$ cat config.mk
export PLATFORM = ihp-sg13g2
export DESIGN_NAME = shift_flow_ctrl
export DESIGN_NICKNAME = d
export VERILOG_FILES = /design/src/rtl/shift_flow_ctrl.sv
export SDC_FILE = /design/constraint.sdc
export NUM_CORES = 1
export LEC_CHECK = 0
export ABC_AREA = 0
export BUFFER_PORTS_ARGS = -buffer_cell sg13g2_buf_2
export CAP_MARGIN = 0
export CORE_AREA = 18 18 255 258
export DETAILED_ROUTE_END_ITERATION = 8
export DIE_AREA = 0 0 273 276
export GPL_TIMING_DRIVEN = 0
export MAX_ROUTING_LAYER = Metal4
export PLACE_DENSITY = 0.75
export SKIP_CTS_REPAIR_TIMING = 1
export SYNTH_ARGS = -nofsm -noshare
export SYNTH_HDL_FRONTEND = slang
export SYNTH_SLANG_ARGS = --single-unit
$ cat constraint.sdc
create_clock -name Clock -period 4.2 [get_ports Clock]
set_input_delay 0.42 -clock Clock [delete_from_list [all_inputs] [get_ports Clock]]
set_output_delay 0.42 -clock Clock [all_outputs]
set_load 0.01 [all_outputs]
$ cat src/rtl/shift_flow_ctrl.sv
// ---------------------------------------------------------------------------
// shift_flow_ctrl
//
// Flow-control shell around a free-running pipelined barrel shifter.
// Requests arrive on a valid/ready handshake, are registered onto the shifter
// inputs and tagged in a valid shift register that mirrors the shifter's
// fixed latency. When a tag reaches the top of that register, the shifter
// output is captured into an output FIFO. The FIFO drains over a second
// valid/ready handshake.
//
// Credits: every launched operation has a FIFO slot reserved for it.
// The number of slots in use is the operations still inside the shifter
// plus the entries already in the FIFO. A request is accepted only while
// that total is below the FIFO depth. As a result, a capture can never
// find the FIFO full, and the shifter never needs to stall.
//
// Ports
//   Clock       in   single clock, all state on posedge
//   Reset       in   asynchronous, active-high
//   ReqValid    in   request present
//   ReqReady    out  request accepted when ReqValid is also high
//   ReqData     in   operand
//   ReqAmount   in   left-shift amount
//   ReqShiftIn  in   fill bit for vacated LSBs
//   ShIn        out  to shifter In (registered request operand)
//   ShAmount    out  to shifter ShiftAmount
//   ShShiftIn   out  to shifter ShiftIn
//   ShOut       in   from shifter Out
//   RespValid   out  FIFO head valid
//   RespReady   in   consumer takes head
//   RespData    out  FIFO head data (reads 0 when empty)
//   InFlight    out  operations currently inside the shifter
// ---------------------------------------------------------------------------
module shift_flow_ctrl #(
   parameter int DATAWIDTH = 32,
   parameter int LATENCY   = 5,
   parameter int OUTDEPTH  = 8
) (
   input  logic                         Clock,
   input  logic                         Reset,
   input  logic                         ReqValid,
   output logic                         ReqReady,
   input  logic [DATAWIDTH-1:0]         ReqData,
   input  logic [$clog2(DATAWIDTH)-1:0] ReqAmount,
   input  logic                         ReqShiftIn,
   output logic [DATAWIDTH-1:0]         ShIn,
   output logic [$clog2(DATAWIDTH)-1:0] ShAmount,
   output logic                         ShShiftIn,
   input  logic [DATAWIDTH-1:0]         ShOut,
   output logic                         RespValid,
   input  logic                         RespReady,
   output logic [DATAWIDTH-1:0]         RespData,
   output logic [$clog2(LATENCY+1):0]   InFlight
);

   localparam int AMTW  = $clog2(DATAWIDTH);
   localparam int IFW   = $clog2(LATENCY + 1) + 1;
   localparam int PTRW  = (OUTDEPTH > 1) ? $clog2(OUTDEPTH) : 1;
   localparam int CNTW  = $clog2(OUTDEPTH + 1);
   // Wide enough to hold InFlight + count without wrapping.
   localparam int USEDW = CNTW + IFW;

   // ------------------------------------------------------------------------
   // Helpers
   // ------------------------------------------------------------------------

   // Number of set bits in the valid pipe, i.e. operations not yet captured.
   function automatic logic [IFW-1:0] countOnes(input logic [LATENCY:0] vec);
      logic [IFW-1:0] total;
      total = IFW'(0);
      for (int i = 0; i <= LATENCY; i++) begin
         total = total + IFW'(vec[i]);
      end
      return total;
   endfunction

   // Pointer increment with explicit wrap, so a depth that is not a power
   // of two still works.
   function automatic logic [PTRW-1:0] nextPtr(input logic [PTRW-1:0] ptr);
      logic [PTRW-1:0] nxt;
      if (ptr == PTRW'(OUTDEPTH - 1)) begin
         nxt = PTRW'(0);
      end else begin
         nxt = ptr + PTRW'(1);
      end
      return nxt;
   endfunction

   // ------------------------------------------------------------------------
   // State
   // ------------------------------------------------------------------------
   logic [DATAWIDTH-1:0] shIn_r;
   logic [AMTW-1:0]      shAmount_r;
   logic                 shShiftIn_r;
   // Bit j set means an operation launched j+1 edges ago.
   // The top bit marks a result that is present on ShOut now.
   logic [LATENCY:0]     validPipe_r;

   logic [DATAWIDTH-1:0] fifoMem_r [OUTDEPTH];
   logic [PTRW-1:0]      wrPtr_r;
   logic [PTRW-1:0]      rdPtr_r;
   logic [CNTW-1:0]      fifoCount_r;

   logic                 accept_s;
   logic                 capture_s;
   logic                 pop_s;
   logic                 fifoEmpty_s;
   logic [IFW-1:0]       inFlight_s;
   logic [USEDW-1:0]     used_s;

   // ------------------------------------------------------------------------
   // Combinational control
   // ------------------------------------------------------------------------

   // Credit accounting and handshakes. These depend only on registered
   // state, apart from the two valid/ready ANDs.
   always_comb begin
      inFlight_s  = countOnes(validPipe_r);
      used_s      = USEDW'(inFlight_s) + USEDW'(fifoCount_r);
      fifoEmpty_s = (fifoCount_r == CNTW'(0));
      ReqReady    = (used_s < USEDW'(OUTDEPTH));
      RespValid   = !fifoEmpty_s;
      accept_s    = ReqValid & ReqReady;
      pop_s       = RespValid & RespReady;
      capture_s   = validPipe_r[LATENCY];
   end

   // FIFO head, forced to zero when empty so that stale storage never shows.
   always_comb begin
      RespData = {DATAWIDTH{1'b0}};
      if (fifoEmpty_s) begin
         RespData = {DATAWIDTH{1'b0}};
      end else begin
         RespData = fifoMem_r[rdPtr_r];
      end
   end

   assign ShIn      = shIn_r;
   assign ShAmount  = shAmount_r;
   assign ShShiftIn = shShiftIn_r;
   assign InFlight  = inFlight_s;

   // ------------------------------------------------------------------------
   // Sequential state
   // ------------------------------------------------------------------------

   // Shifter operand registers: load on accept, otherwise hold.
   always_ff @(posedge Clock or posedge Reset) begin
      if (Reset) begin
         shIn_r      <= {DATAWIDTH{1'b0}};
         shAmount_r  <= {AMTW{1'b0}};
         shShiftIn_r <= 1'b0;
      end else if (accept_s) begin
         shIn_r      <= ReqData;
         shAmount_r  <= ReqAmount;
         shShiftIn_r <= ReqShiftIn;
      end
   end

   // The valid pipe advances every cycle, because the shifter never stalls.
   // Clearing it on reset discards any operations still in flight.
   always_ff @(posedge Clock or posedge Reset) begin
      if (Reset) begin
         validPipe_r <= {(LATENCY + 1){1'b0}};
      end else begin
         validPipe_r <= {validPipe_r[LATENCY-1:0], accept_s};
      end
   end

   // FIFO storage. It needs no reset, because RespData is gated by the count.
   always_ff @(posedge Clock) begin
      if (capture_s) begin
         fifoMem_r[wrPtr_r] <= ShOut;
      end
   end

   // FIFO pointers and occupancy. Full and empty are derived from the count.
   always_ff @(posedge Clock or posedge Reset) begin
      if (Reset) begin
         wrPtr_r     <= PTRW'(0);
         rdPtr_r     <= PTRW'(0);
         fifoCount_r <= CNTW'(0);
      end else begin
         if (capture_s) begin
            wrPtr_r <= nextPtr(wrPtr_r);
         end
         if (pop_s) begin
            rdPtr_r <= nextPtr(rdPtr_r);
         end
         case ({capture_s, pop_s})
            2'b10:   fifoCount_r <= fifoCount_r + CNTW'(1);
            2'b01:   fifoCount_r <= fifoCount_r - CNTW'(1);
            default: fifoCount_r <= fifoCount_r;
         endcase
      end
   end

endmodule

# After elaboration in Yosys (flattened, before gate mapping)
# Memory sizes are Yosys's and may differ from the RTL's.
# Index checks and enable logic that the tools add are counted.
# word_totals
elab_cells	34
regBits	54
n_memories	1
ram_bits	256
in_bits	74
# classes
n_reduce_logical	3
bitwise_logic	2
order_cmp	1
n_addsub	10
n_eq_ne	4
n_mux	6
# mem_list
name	depth	word_bits	rd	rd_ports_with_merged_regs	wr	line_no	rtl
fifoMem_r	8	32	1	0	1	99	logic [DATAWIDTH-1:0] fifoMem_r [OUTDEPTH];
# op_table
operator	count
$mux W32	1
$add A4 B1 Y4	2
$pmux W4 S2	1
$add A3 B1 Y3 const B	2
$eq A3 B3 Y1 const B	2
$mux W3	2
$add A4 B4 Y5	1
$lt A5 B4 Y1 const B	1
$add A3 B1 Y4	1
$add A4 B1 Y4 const B	1
$logic_not A4 Y1	1
$sub A4 B1 Y4 const B	1
$add A2 B1 Y3	1
$add A1 B1 Y2	1
$and A1 B1 Y1	2
$eq A2 B1 Y1 const B	1
$eq A2 B2 Y1 const B	1
$mux W1	2
$reduce_bool A2 Y1	1
$logic_not A1 Y1	1

# Logic depth before layout (Yosys ltp)
# Gate-level depths: netlist (run 1).
# logic_depth
ltp_word	8
mapped_depth	12
ltp_nobuf	7

# Least setup slack after synthesis (run 1)
# Ideal clock, no wire load.
# synth_timing
kind	reg-to-output
start	reg validPipe_r[0]
end	out ReqReady
slack_ns	2.242
t_required_ns	3.780
t_arrival_ns	1.538
n_path_buf	4
stages_incl_launch_ff	12
cell_sequence	dfrbpq_1 -> buf_8 -> xnor2_1 -> xnor2_1 -> mux2_1 -> a221oi_1 -> nand3_1 -> buf_2 -> buf_8 -> buf_16 -> a21o_1 -> and2_1
# synth_between
elab_chain_len	7
# synth_rtl
item	line_no	rtl
start, declared	97	logic [LATENCY:0] validPipe_r;
start signal, assigned	164	validPipe_r <= {(LATENCY + 1){1'b0}};
start signal, assigned	166	validPipe_r <= {validPipe_r[LATENCY-1:0], accept_s};
$add A1 B1 Y2	72	total = total + IFW'(vec[i]);
$add A2 B1 Y3	72	
$add A3 B1 Y4	72	
$add A4 B1 Y4 (2 in a row)	72	
$add A4 B4 Y5	119	used_s = USEDW'(inFlight_s) + USEDW'(fifoCount_r);
$lt A5 B4 Y1	121	ReqReady = (used_s < USEDW'(OUTDEPTH));
end, declared	42	output logic ReqReady,
# No other way between the ends.

# Final worst setup path (run 1)
# layout_timing
start	reg validPipe_r[1]
end	out ReqReady
# Same word-level chain as after synthesis.

==> metrics.md, run 1 <==
| Metric | Value |
|---|---|
| Tap Cells | 0 |
| Num rows | 63 |
| Cts bufs inserted | 48 |
| Net Sw Power | 0.00387 W |
| CP Launch Point | validPipe_r[1] |
| Netlist cell types | 32 |
| Final period utilization | 74.7% |
| Routability cong. | 0.703 |
| Wire length on Metal3 | 25400 µm |
| First-pass detailed-route iteration total | 5 |
| Antenna violations before repair | 0 |
| PortBufs | 116 |
| Synth top area cells | dfrbpq_1, mux2_1, mux4_1, nor3_1, buf_1 |
| Finished Layout Cells | 1776 |
| Worst Skew | 11.3 ps |
| Core Footprint | 56400 µm² |
| Worst-Margin Slew | 513 ps |
| Final Slew Violations | 0 |
| Via count | 10842 |
| R2R Setup Slk | 1650 ps |
| Sequential share of the synthesized area | 53.8% |
| # nets final | 1850 |
| Reg-to-reg startpoint | validPipe_r[1] |
| Hold Crit Class | flip-flop to flip-flop |
| Max-fanout violation count | 0 |
| Clk pin slew, worst setup/hold paths | 30 ps |
| Layout filler cell count | 2728 |
| Die Footprint | 75300 µm² |
| CTS root buf | buf_8 |
| Drt total wl | 56600 µm |
| Final Hold Vio Count | 0 |
| Ports | 150 |
| Max-cap violations | 0 |
| Synth warnings | 1 |
| Die W | 273 µm |
| GRT Util Overall | 13.4% |
| Critical Path RT | 3780 ps |
| Sequential share of power | 46.2% |
| Int Pwr | 0.0104 W |
| Placed wire-length estimate | 43400 µm |
| Top post-synthesis cells by count | dfrbpq_1, mux2_1, nor3_1, buf_1, mux4_1 |
| Critical path class | flip-flop to output port |
| Worst reg2reg path endpoint | ShIn[27] |
| #FFs+latches synth | 310 |
| Post-layout minimum cycle time | 3140 ps |
| Crit path capture | ReqReady |
| Setup crit start kind | flip-flop |
| Outcome | complete, no violations |
| Crit path DAT | 2720 ps |
| WL Metal4 | 1320 µm |
| Die H | 276 µm |
| Max Fclk | 319 MHz |
| Largest net degree at the start of global routing | 9 |
| Leakage power | 1650 nW |
| Synth area leader | dfrbpq_1 |
| Clk Latency, worst-skew pair | 310 ps |
| Wire length per cell | 31.9 µm |
| Post-route ant nets | 0 |
| Via/cell ratio | 6.10 |
| CTS tree | done |
| Finish-stage setup viols | 0 |
| Layout overhead on the synthesized area | 20.0% |
| Power per Cell Area | 423 nW/µm² |
| Yosys top cell area share | 53.8% |
| Setup_tns | 0 ps |
| Crit. End Element | output port |
| CTS Buffer Depth | 3 |
| Mapped Area | 28200 µm² |
| Initial Utilization | 50.1% |
| Diodes inserted | 0 |
| Gr ovfl total | 0 |
| Metal2 Wirelength | 29900 µm |
| H-tree Lvls | 3 |
| Most used DFF post-synth | dfrbpq_1 |
| Avg Cell Area, Syn | 22.5 µm² |
| Most frequent cell after synthesis | dfrbpq_1 |
| DRC | 0 |
| Worst-path fanout max | 8 |
| Synth Instances | 1257 |
| Clk pwr share | 16.7% |
| Worst Reg-to-Reg Cells | 15 |
| Sink Count | 310 |
| Max IR drop VDD | 7540 µV |
| Core Util, Final | 60.1% |
| Cells after DPL | 1726 |
| RSZ-0062 raised after global routing | false |
| Initial drt markers | 544 |
| Min-delay src | validPipe_r[1] |
| Share of layout cells above drive strength 1 | 10.8% |
| Vias in the first global route | 11943 |
| Global-route wire length before repair | 86700 µm |
| Sw frac | 27.0% |
| Combinational power share | 37.1% |
| Slew Limit Headroom | 79.5% |
-- metal layers --
metal   up-vias  part of all wire, %  GRT usage, %
Metal1     5585                    -             -
Metal2     5046                   53          23.6
Metal3      211                   45          15.8
Metal4        0                  2.3         0.246
Metal5        -                    0             -
-- logic make-up after synthesis --
group	after synthesis	share of synthesized area, %
compound gates	59	2.02
xor+xnor	16	0.823
buf+inv	183	4.79
flops	310	53.8
mux	360	27.7
other cells	2	0.0514
simple gates	327	10.9
-- metrics by stage --
step	area, µm²	power [W]	setup slack [ps]	hold slack (ps)
finish	33900	0.0143	1060	203
floorplan	30100	0.0102	2240	192
global route	33900	0.0150	838	206
detailed placement	31800	0.0119	1380	197
global placement	31100	0.0116	1930	196
CTS	33900	0.0144	1030	202
-- worst min-delay path by stage --
| stage | endpoint | depth (start not counted) | slack (ps) |
|---|---|---|---|
| after floorplan | validPipe_r[2] | 0 | 190 |
| after global placement | validPipe_r[2] | 0 | 200 |
| after detailed placement | validPipe_r[2] | 0 | 200 |
| after CTS | validPipe_r[2] | 0 | 200 |
| after global routing | validPipe_r[2] | 0 | 210 |
| final | validPipe_r[2] | 0 | 200 |
-- flip-flops by register name, summed over array words and instances, names as in the netlist --
name,flops
ShAmount,5
ShIn,32
ShShiftIn,1
fifoCount_r,4
fifoMem_r,256
rdPtr_r,3
validPipe_r,6
wrPtr_r,3
-- power groups by stage --
stage | Combinational (W) | Clock, W | Sequential [W]
after floorplan | 0.00372 | 0 | 0.00648
after global placement | 0.00497 | 0 | 0.00659
after detailed placement | 0.00530 | 0 | 0.00665
after CTS | 0.00533 | 0.00240 | 0.00662
after global routing | 0.00577 | 0.00251 | 0.00673
final | 0.00531 | 0.00239 | 0.00662
-- worst max-delay path: stages (launching register included) --
cell and delay, ps:
dfrbpq_1 170, buf_2 100, buf_4 100, buf_1 160, and3_1 150, a221oi_1 40
nand3b_1 160, or4_1 260, nand3_1 60, buf_2 100, buf_8 80, buf_1 270
buf_16 160, buf_1 230, a21o_1 180, and2_1 100, buf_2 100
-- area by class of cell --
cell class | count | area [µm²] | share of cell area (%)
flip-flops and latches | 310 | 15200 | 44.8
multi-input cells | 762 | 11700 | 34.5
clock buffers | 49 | 2030 | 5.98
tie cells | 257 | 1870 | 5.51
repair buffers | 214 | 1760 | 5.21
plain buffers | 136 | 1100 | 3.24
inverters | 47 | 256 | 0.755
clock inverters | 1 | 7.26 | 0.0214
-- cell usage in the layout (no fill, tap or decap), types with 4 or more instances in the layout --
cell type and instances:
nor4_2 9, mux2_1 296, nor4_1 31, buf_16 41, nand3_1 8, a21oi_1 42
nand2b_1 38, xnor2_1 13, a221oi_1 4, inv_1 47, buf_2 126, mux4_1 64
buf_1 218, nor2b_1 4, nor3_1 122, nand4_1 6, o21ai_1 8, nand2_1 47
and2_1 41, nor2_1 13, dfrbpq_1 310, tiehi 256, buf_8 11
Power figures use the tool's default switching activity.
==> inputs of run 2 (changes only) <==
==> constraint.sdc (replaced) <==
create_clock -name Clock -period 2.98 [get_ports Clock]
set_input_delay 0.298 -clock Clock [delete_from_list [all_inputs] [get_ports Clock]]
set_output_delay 0.298 -clock Clock [all_outputs]
set_load 0.01 [all_outputs]
==> run 2 against run 1 <==
Net effect: hold slack about the same; critical path depth shrank 1; via count hardly changed; final area hardly changed; final cell count did not move; sequential share of layout area hardly changed; sequential power increased by 41%; global-route usage unchanged; critical path type unchanged; critical endpoint unchanged.
==> metrics.md, run 2 (synthesized netlist as in run 1, its figures left out) <==
| Metric | Value |
|---|---|
| Outcome | complete, no violations (unchanged) |
| Die W | 273 µm (unchanged) |
| Clk pin slew, worst setup/hold paths | 30 ps (about the same) |
| R2R Setup Slk | 680 ps (was 1650 ps) |
| Crit path DAT | 2490 ps (was 2720 ps) |
| Layout overhead on the synthesized area | 20.0% (about the same) |
| Crit path buf inv count | 8 (was 9) |
| Leakage power | 1650 nW (about the same) |
| Critical path depth in cells | 15 (was 16) |
| Placed cell areas | 31800 µm² (unchanged) |
| Layout filler cell count | 2727 (was 2728) |
| GRT Util Overall | 13.4% (unchanged) |
| First-pass detailed-route iteration total | 6 (was 5) |
| Wire length on Metal3 | 25400 µm (about the same) |
| Most used cell, CP | buf_2 |
| Max-cap violations | 0 (unchanged) |
| Reg-to-reg startpoint | validPipe_r[4] (was validPipe_r[1]) |
| WL Metal4 | 1410 µm (was 1320 µm) |
| Final Hold Vio Count | 0 (unchanged) |
| Vias in the first global route | 11943 (unchanged) |
| Tap Cells | 0 (unchanged) |
| Crit. End Element | output port (unchanged) |
| Die Footprint | 75300 µm² (unchanged) |
| Via/cell ratio | 6.11 (was 6.10) |
| Worst Skew | 10.6 ps (was 11.3 ps) |
| Commonest non-fill, non-tap cell in the layout | dfrbpq_1 (unchanged) |
| Most flops, register | fifoMem_r (unchanged) |
| CP Launch Point | validPipe_r[4] (was validPipe_r[1]) |
| Metal2 Wirelength | 29800 µm (was 29900 µm) |
| Setup_tns | 0 ps (unchanged) |
| Drt total wl | 56600 µm (about the same) |
| Slowest CP cell | dfrbpq_1 (was buf_1) |
| PortBufs | 116 (unchanged) |
| Total chip power | 0.0202 W (was 0.0143 W) |
| Hold Crit Class | flip-flop to flip-flop (unchanged) |
| Largest net degree at the start of global routing | 9 (unchanged) |
| Final Slew Violations | 0 (unchanged) |
| Slew Limit Headroom | 79.6% (was 79.5%) |
| CTS tree | done (unchanged) |
| DRC | 0 (unchanged) |
| Gr ovfl total | 0 (unchanged) |
| Antenna violations before repair | 0 (unchanged) |
| Final period utilization | 93.6% |
| Die H | 276 µm (unchanged) |
| Initial drt markers | 561 (was 544) |
| Max Fclk | 358 MHz |
| CTS Buffer Depth | 3 (unchanged) |
| Max IR drop VDD | 10600 µV (was 7540 µV) |
| Global-route wire length before repair | 86700 µm (unchanged) |
| Most frequent cells in the layout | dfrbpq_1, mux2_1, tiehi (unchanged) |
| Crit-path cells | buf_2 > buf_1 > nand2_1 > a221oi_1 > nand4_1 > nand2b_1 > nand3_1 > buf_2 > buf_8 > buf_2 > buf_16 > buf_2 > a21o_1 > and2_1 > buf_2 (was buf_2 > buf_4 > buf_1 > and3_1 > a221oi_1 > nand3b_1 > or4_1 > nand3_1 > buf_2 > buf_8 > buf_1 > buf_16 > buf_1 > a21o_1 > and2_1 > buf_2) |
| H-tree Lvls | 3 (unchanged) |
| Max-fanout violation count | 0 (unchanged) |
| Post-layout minimum cycle time | 2790 ps |
| Diodes inserted | 0 (unchanged) |
| Crit path capture | ReqReady (unchanged) |
| Initial Utilization | 50.1% (unchanged) |
| Ports | 150 (unchanged) |
| Cell area after layout | 33900 µm² (about the same) |
| Worst-Margin Slew | 512 ps (was 513 ps) |
| Finished Layout Cells | 1776 (unchanged) |
| CTS root buf | buf_8 (unchanged) |
| Clk Latency, worst-skew pair | 310 ps (about the same) |
| RSZ-0062 raised after global routing | false (unchanged) |
| Worst-path fanout max | 8 (unchanged) |
| Core Footprint | 56400 µm² (unchanged) |
| Power per Cell Area | 596 nW/µm² (was 423 nW/µm²) |
| Cts bufs inserted | 48 (unchanged) |
| Sink Count | 310 (unchanged) |
| Via count | 10845 (was 10842) |
| Max reg flops | 256 (unchanged) |
| Setup crit start kind | flip-flop (unchanged) |
| Placed wire-length estimate | 43400 µm (unchanged) |
| Finish-stage setup viols | 0 (unchanged) |
| Wire length per cell | 31.9 µm (about the same) |
| Critical Path RT | 2680 ps (was 3780 ps) |
| Routability cong. | 0.703 (unchanged) |
| Share of layout cells above drive strength 1 | 11.0% (was 10.8%) |
| Critical path class | flip-flop to output port (unchanged) |
| Worst reg2reg path endpoint | ShIn[27] (unchanged) |
| Top delay family on crit path | buffers and inverters (unchanged) |
| Num rows | 63 (unchanged) |
| Max stage delay on crit path | 210 ps (was 270 ps) |
| Worst Reg-to-Reg Cells | 14 (was 15) |
| Cells after DPL | 1726 (unchanged) |
| Post-route ant nets | 0 (unchanged) |
| # nets final | 1850 (unchanged) |
==> run 2: metrics by stage <==
stage,worst slack (ps),hold WS (ps),util (%)
finish,189,203,60.1
global route,8.49,202,60.1
CTS,-71.7,199,60.1
detailed placement,278,197,56.5
global placement,834,196,55.2
floorplan,1140,192,-
==> run 2: routing by layer <==
metal,part of all wire [%],vias up,global-route usage (%)
Metal4,2.5,0,0.246
Metal5,0,-,-
Metal2,53,5042,23.6
Metal3,45,217,15.8
Metal1,-,5586,-
==> run 2: area by class of cell <==
| type | instances | area, µm² | share of cell area [%] |
|---|---|---|---|
| inverters | 47 | 256 | 0.755 |
| repair buffers | 214 | 1770 | 5.23 |
| clock inverters | 1 | 7.26 | 0.0214 |
| plain buffers | 136 | 1100 | 3.24 |
| tie cells | 257 | 1870 | 5.50 |
| flip-flops and latches | 310 | 15200 | 44.8 |
| clock buffers | 49 | 2030 | 5.98 |
| multi-input cells | 762 | 11700 | 34.5 |
==> run 2: power by group <==
part	switching (W)	total (W)	internal (W)
sequential	0.000758	0.00933	0.00857
combinational	0.00350	0.00749	0.00399
clock	0.00119	0.00336	0.00217
total	0.00545	0.0202	0.0147
==> run 2: worst min-delay path by stage <==
stage | slack (ps) | cells after the start | from | end
2_1_floorplan | 190 | 0 | validPipe_r[1] | validPipe_r[2]
3_3_place_gp | 200 | 0 | validPipe_r[1] | validPipe_r[2]
3_5_place_dp | 200 | 0 | validPipe_r[1] | validPipe_r[2]
4_1_cts | 200 | 3 | ReqData[11] | ShIn[11]
5_1_grt | 200 | 3 | ReqData[10] | ShIn[10]
6_report | 200 | 0 | validPipe_r[1] | validPipe_r[2]
==> inputs of run 3 (changes only) <==
--- a/config.mk
+++ b/config.mk
@@ -6,7 +6,7 @@
 export NUM_CORES = 1
 export LEC_CHECK = 0
 export ABC_AREA = 0
-export BUFFER_PORTS_ARGS = -buffer_cell sg13g2_buf_2
+export BUFFER_PORTS_ARGS = -buffer_cell sg13g2_buf_1
 export CAP_MARGIN = 0
 export CORE_AREA = 18 18 255 258
 export DETAILED_ROUTE_END_ITERATION = 8
@@ -14,6 +14,7 @@
 export GPL_TIMING_DRIVEN = 0
 export MAX_ROUTING_LAYER = Metal4
 export PLACE_DENSITY = 0.75
+export SETUP_SLACK_MARGIN = 0.4
 export SKIP_CTS_REPAIR_TIMING = 1
 export SYNTH_ARGS = -nofsm -noshare
 export SYNTH_HDL_FRONTEND = slang
==> run 3 against run 2 <==
Net effect: clock-buffer cell count unchanged; fmax up 9.5%; final area down 0.27%; critical path depth is the same; combinational power down 1%; hold slack improved by 20 ps; clock skew grew 2.2 ps; via count grew 1.1%; highest routed layer unchanged.
==> metrics.md, run 3 (synthesized netlist as in run 1, its figures left out) <==
| Metric | Value |
|---|---|
| Metal2 Wirelength | 29300 µm (was 29800 µm) |
| Power per Cell Area | 594 nW/µm² (was 596 nW/µm²) |
| Hold Crit Class | flip-flop to flip-flop (unchanged) |
| Die H | 276 µm (unchanged) |
| Most flops, register | fifoMem_r (unchanged) |
| RSZ-0062 raised after global routing | true (was false) |
| Final period utilization | 85.5% (was 93.6%) |
| DR top layer | Metal4 (unchanged) |
| Gr ovfl total | 0 (unchanged) |
| First-pass detailed-route iteration total | 4 (was 6) |
| Leakage power | 1650 nW (about the same) |
| Wire length per cell | 31.6 µm (was 31.9 µm) |
| Post-route ant nets | 0 (unchanged) |
| Cts bufs inserted | 48 (unchanged) |
| Max-fanout violation count | 0 (unchanged) |
| Wire length on Metal3 | 25400 µm (about the same) |
| Cells after DPL | 1726 (unchanged) |
| Largest net degree at the start of global routing | 9 (unchanged) |
| Slew Limit Headroom | 81.0% (was 79.6%) |
| Via count | 10968 (was 10845) |
| Share of layout cells above drive strength 1 | 5.06% (was 11.0%) |
| Worst Skew | 12.8 ps (was 10.6 ps) |
| Setup crit start kind | flip-flop (unchanged) |
| WL Metal4 | 1530 µm (was 1410 µm) |
| Vias in the first global route | 11774 (was 11943) |
| Die W | 273 µm (unchanged) |
| Placed wire-length estimate | 43200 µm (was 43400 µm) |
| Setup_tns | 0 ps (unchanged) |
| Ports | 150 (unchanged) |
| Initial drt markers | 549 (was 561) |
| Crit. End Element | output port (unchanged) |
| Worst Hold Margin | 223 ps (was 203 ps) |
| Post-layout worst setup margin | 431 ps (was 189 ps) |
| Diodes inserted | 0 (unchanged) |
| DRC | 0 (unchanged) |
| CTS tree | done (unchanged) |
| CTS root buf | buf_8 (unchanged) |
| Final Slew Violations | 0 (unchanged) |
| Clk Latency, worst-skew pair | 310 ps (about the same) |
| GRT Util Overall | 13.3% (was 13.4%) |
| Max reg flops | 256 (unchanged) |
| Drt total wl | 56300 µm (was 56600 µm) |
| Core Util, Final | 60.0% (was 60.1%) |
| Worst Reg-to-Reg Cells | 14 (unchanged) |
| Antenna violations before repair | 0 (unchanged) |
| Max-cap violations | 0 (unchanged) |
| Max IR drop VDD | 9430 µV (was 10600 µV) |
| Initial Utilization | 50.1% (unchanged) |
| Routability cong. | 0.698 (was 0.703) |
| Post-layout minimum cycle time | 2550 ps (was 2790 ps) |
| Critical Path RT | 2680 ps (about the same) |
| H-tree Lvls | 3 (unchanged) |
| Tap Cells | 0 (unchanged) |
| Core Footprint | 56400 µm² (unchanged) |
| Layout overhead on the synthesized area | 19.7% (was 20.0%) |
| PortBufs | 116 (unchanged) |
| Global-route wire length before repair | 86200 µm (was 86700 µm) |
| Outcome | complete, no violations (unchanged) |
| Critical path class | flip-flop to output port (unchanged) |
| Most frequent cells in the layout | buf_1, dfrbpq_1, mux2_1 (was dfrbpq_1, mux2_1, tiehi) |
| Max Fclk | 392 MHz (was 358 MHz) |
| Finish-stage setup viols | 0 (unchanged) |
| # nets final | 1854 (was 1850) |
| Hold Path Depth | 0 (unchanged) |
| Die Footprint | 75300 µm² (unchanged) |
| Sink Count | 310 (unchanged) |
| Finished Layout Cells | 1780 (was 1776) |
| Worst-Margin Slew | 475 ps (was 512 ps) |
| Worst-path fanout max | 8 (unchanged) |
| Commonest non-fill, non-tap cell in the layout | buf_1 (was dfrbpq_1) |
| Via/cell ratio | 6.16 (was 6.11) |
| Pre-CTS setup slack | 267 ps (was 278 ps) |
| CTS Buffer Depth | 3 (unchanged) |
| Num rows | 63 (unchanged) |
| Crit path DAT | 2250 ps (was 2490 ps) |
| Clk pin slew, worst setup/hold paths | 30 ps (about the same) |
| Final Hold Vio Count | 0 (unchanged) |
-- run 3: cell count changes in the layout (fill, tap and decap cells not counted) --
cell      before  now
buf_1        214  326
buf_8         11   15
dfrbpq_1     310  308
nand2_1       47   46
buf_4          3    5
dfrbpq_2       0    2
buf_2        130   16
nand2_2        0    1
-- run 3: cell type report --
class / count / area (µm²)
clock buffers: 49 / 2030
plain buffers: 136 / 1110
fillers: 2720 / 22600
flip-flops and latches: 310 / 15200
inverters: 47 / 256
clock inverters: 1 / 7.26
multi-input cells: 762 / 11700
repair buffers: 218 / 1660
tie cells: 257 / 1870
-- run 3: worst max-delay path, cell delays in order, from the launching register on --
cell and delay, ps:
dfrbpq_2 190, buf_8 80, xnor2_1 140, xnor2_1 140, buf_2 130, mux2_1 170, a221oi_1 210, nand3_1 130
buf_2 110, buf_8 80, buf_8 90, buf_16 80, buf_8 80, a21o_1 130, and2_1 100, buf_2 90
-- run 3: stage by stage --
stage | total power [W] | cell area (µm²)
after floorplan | 0.0144 | 30100
final | 0.0201 | 33800
after global routing | 0.0211 | 33800
after CTS | 0.0200 | 33700
after global placement | 0.0161 | 30900
after detailed placement | 0.0167 | 31600
-- run 3: metal layers --
layer   vias to the layer above  global-route usage, %
Metal4                        0                  0.196
Metal1                     5600                      -
Metal2                     5110                   23.3
Metal5                        -                      -
Metal3                      258                   15.9
-- run 3: power by group --
group          internal, W  switching [W]  total, W
sequential         0.00857       0.000742   0.00931
clock              0.00217        0.00119   0.00336
combinational      0.00390        0.00351   0.00741
-- run 3: worst paths after layout --
path,startpoint,endpoint,slack (ps)
worst min register to register,validPipe_r[2],validPipe_r[3],220
worst min-delay path,validPipe_r[2],validPipe_r[3],220
worst max register to register,validPipe_r[4],ShIn[26],750
min in group asynchronous,Reset,validPipe_r[5],450
max in group asynchronous,Reset,validPipe_r[3],1890
worst max-delay path,validPipe_r[0],ReqReady,430
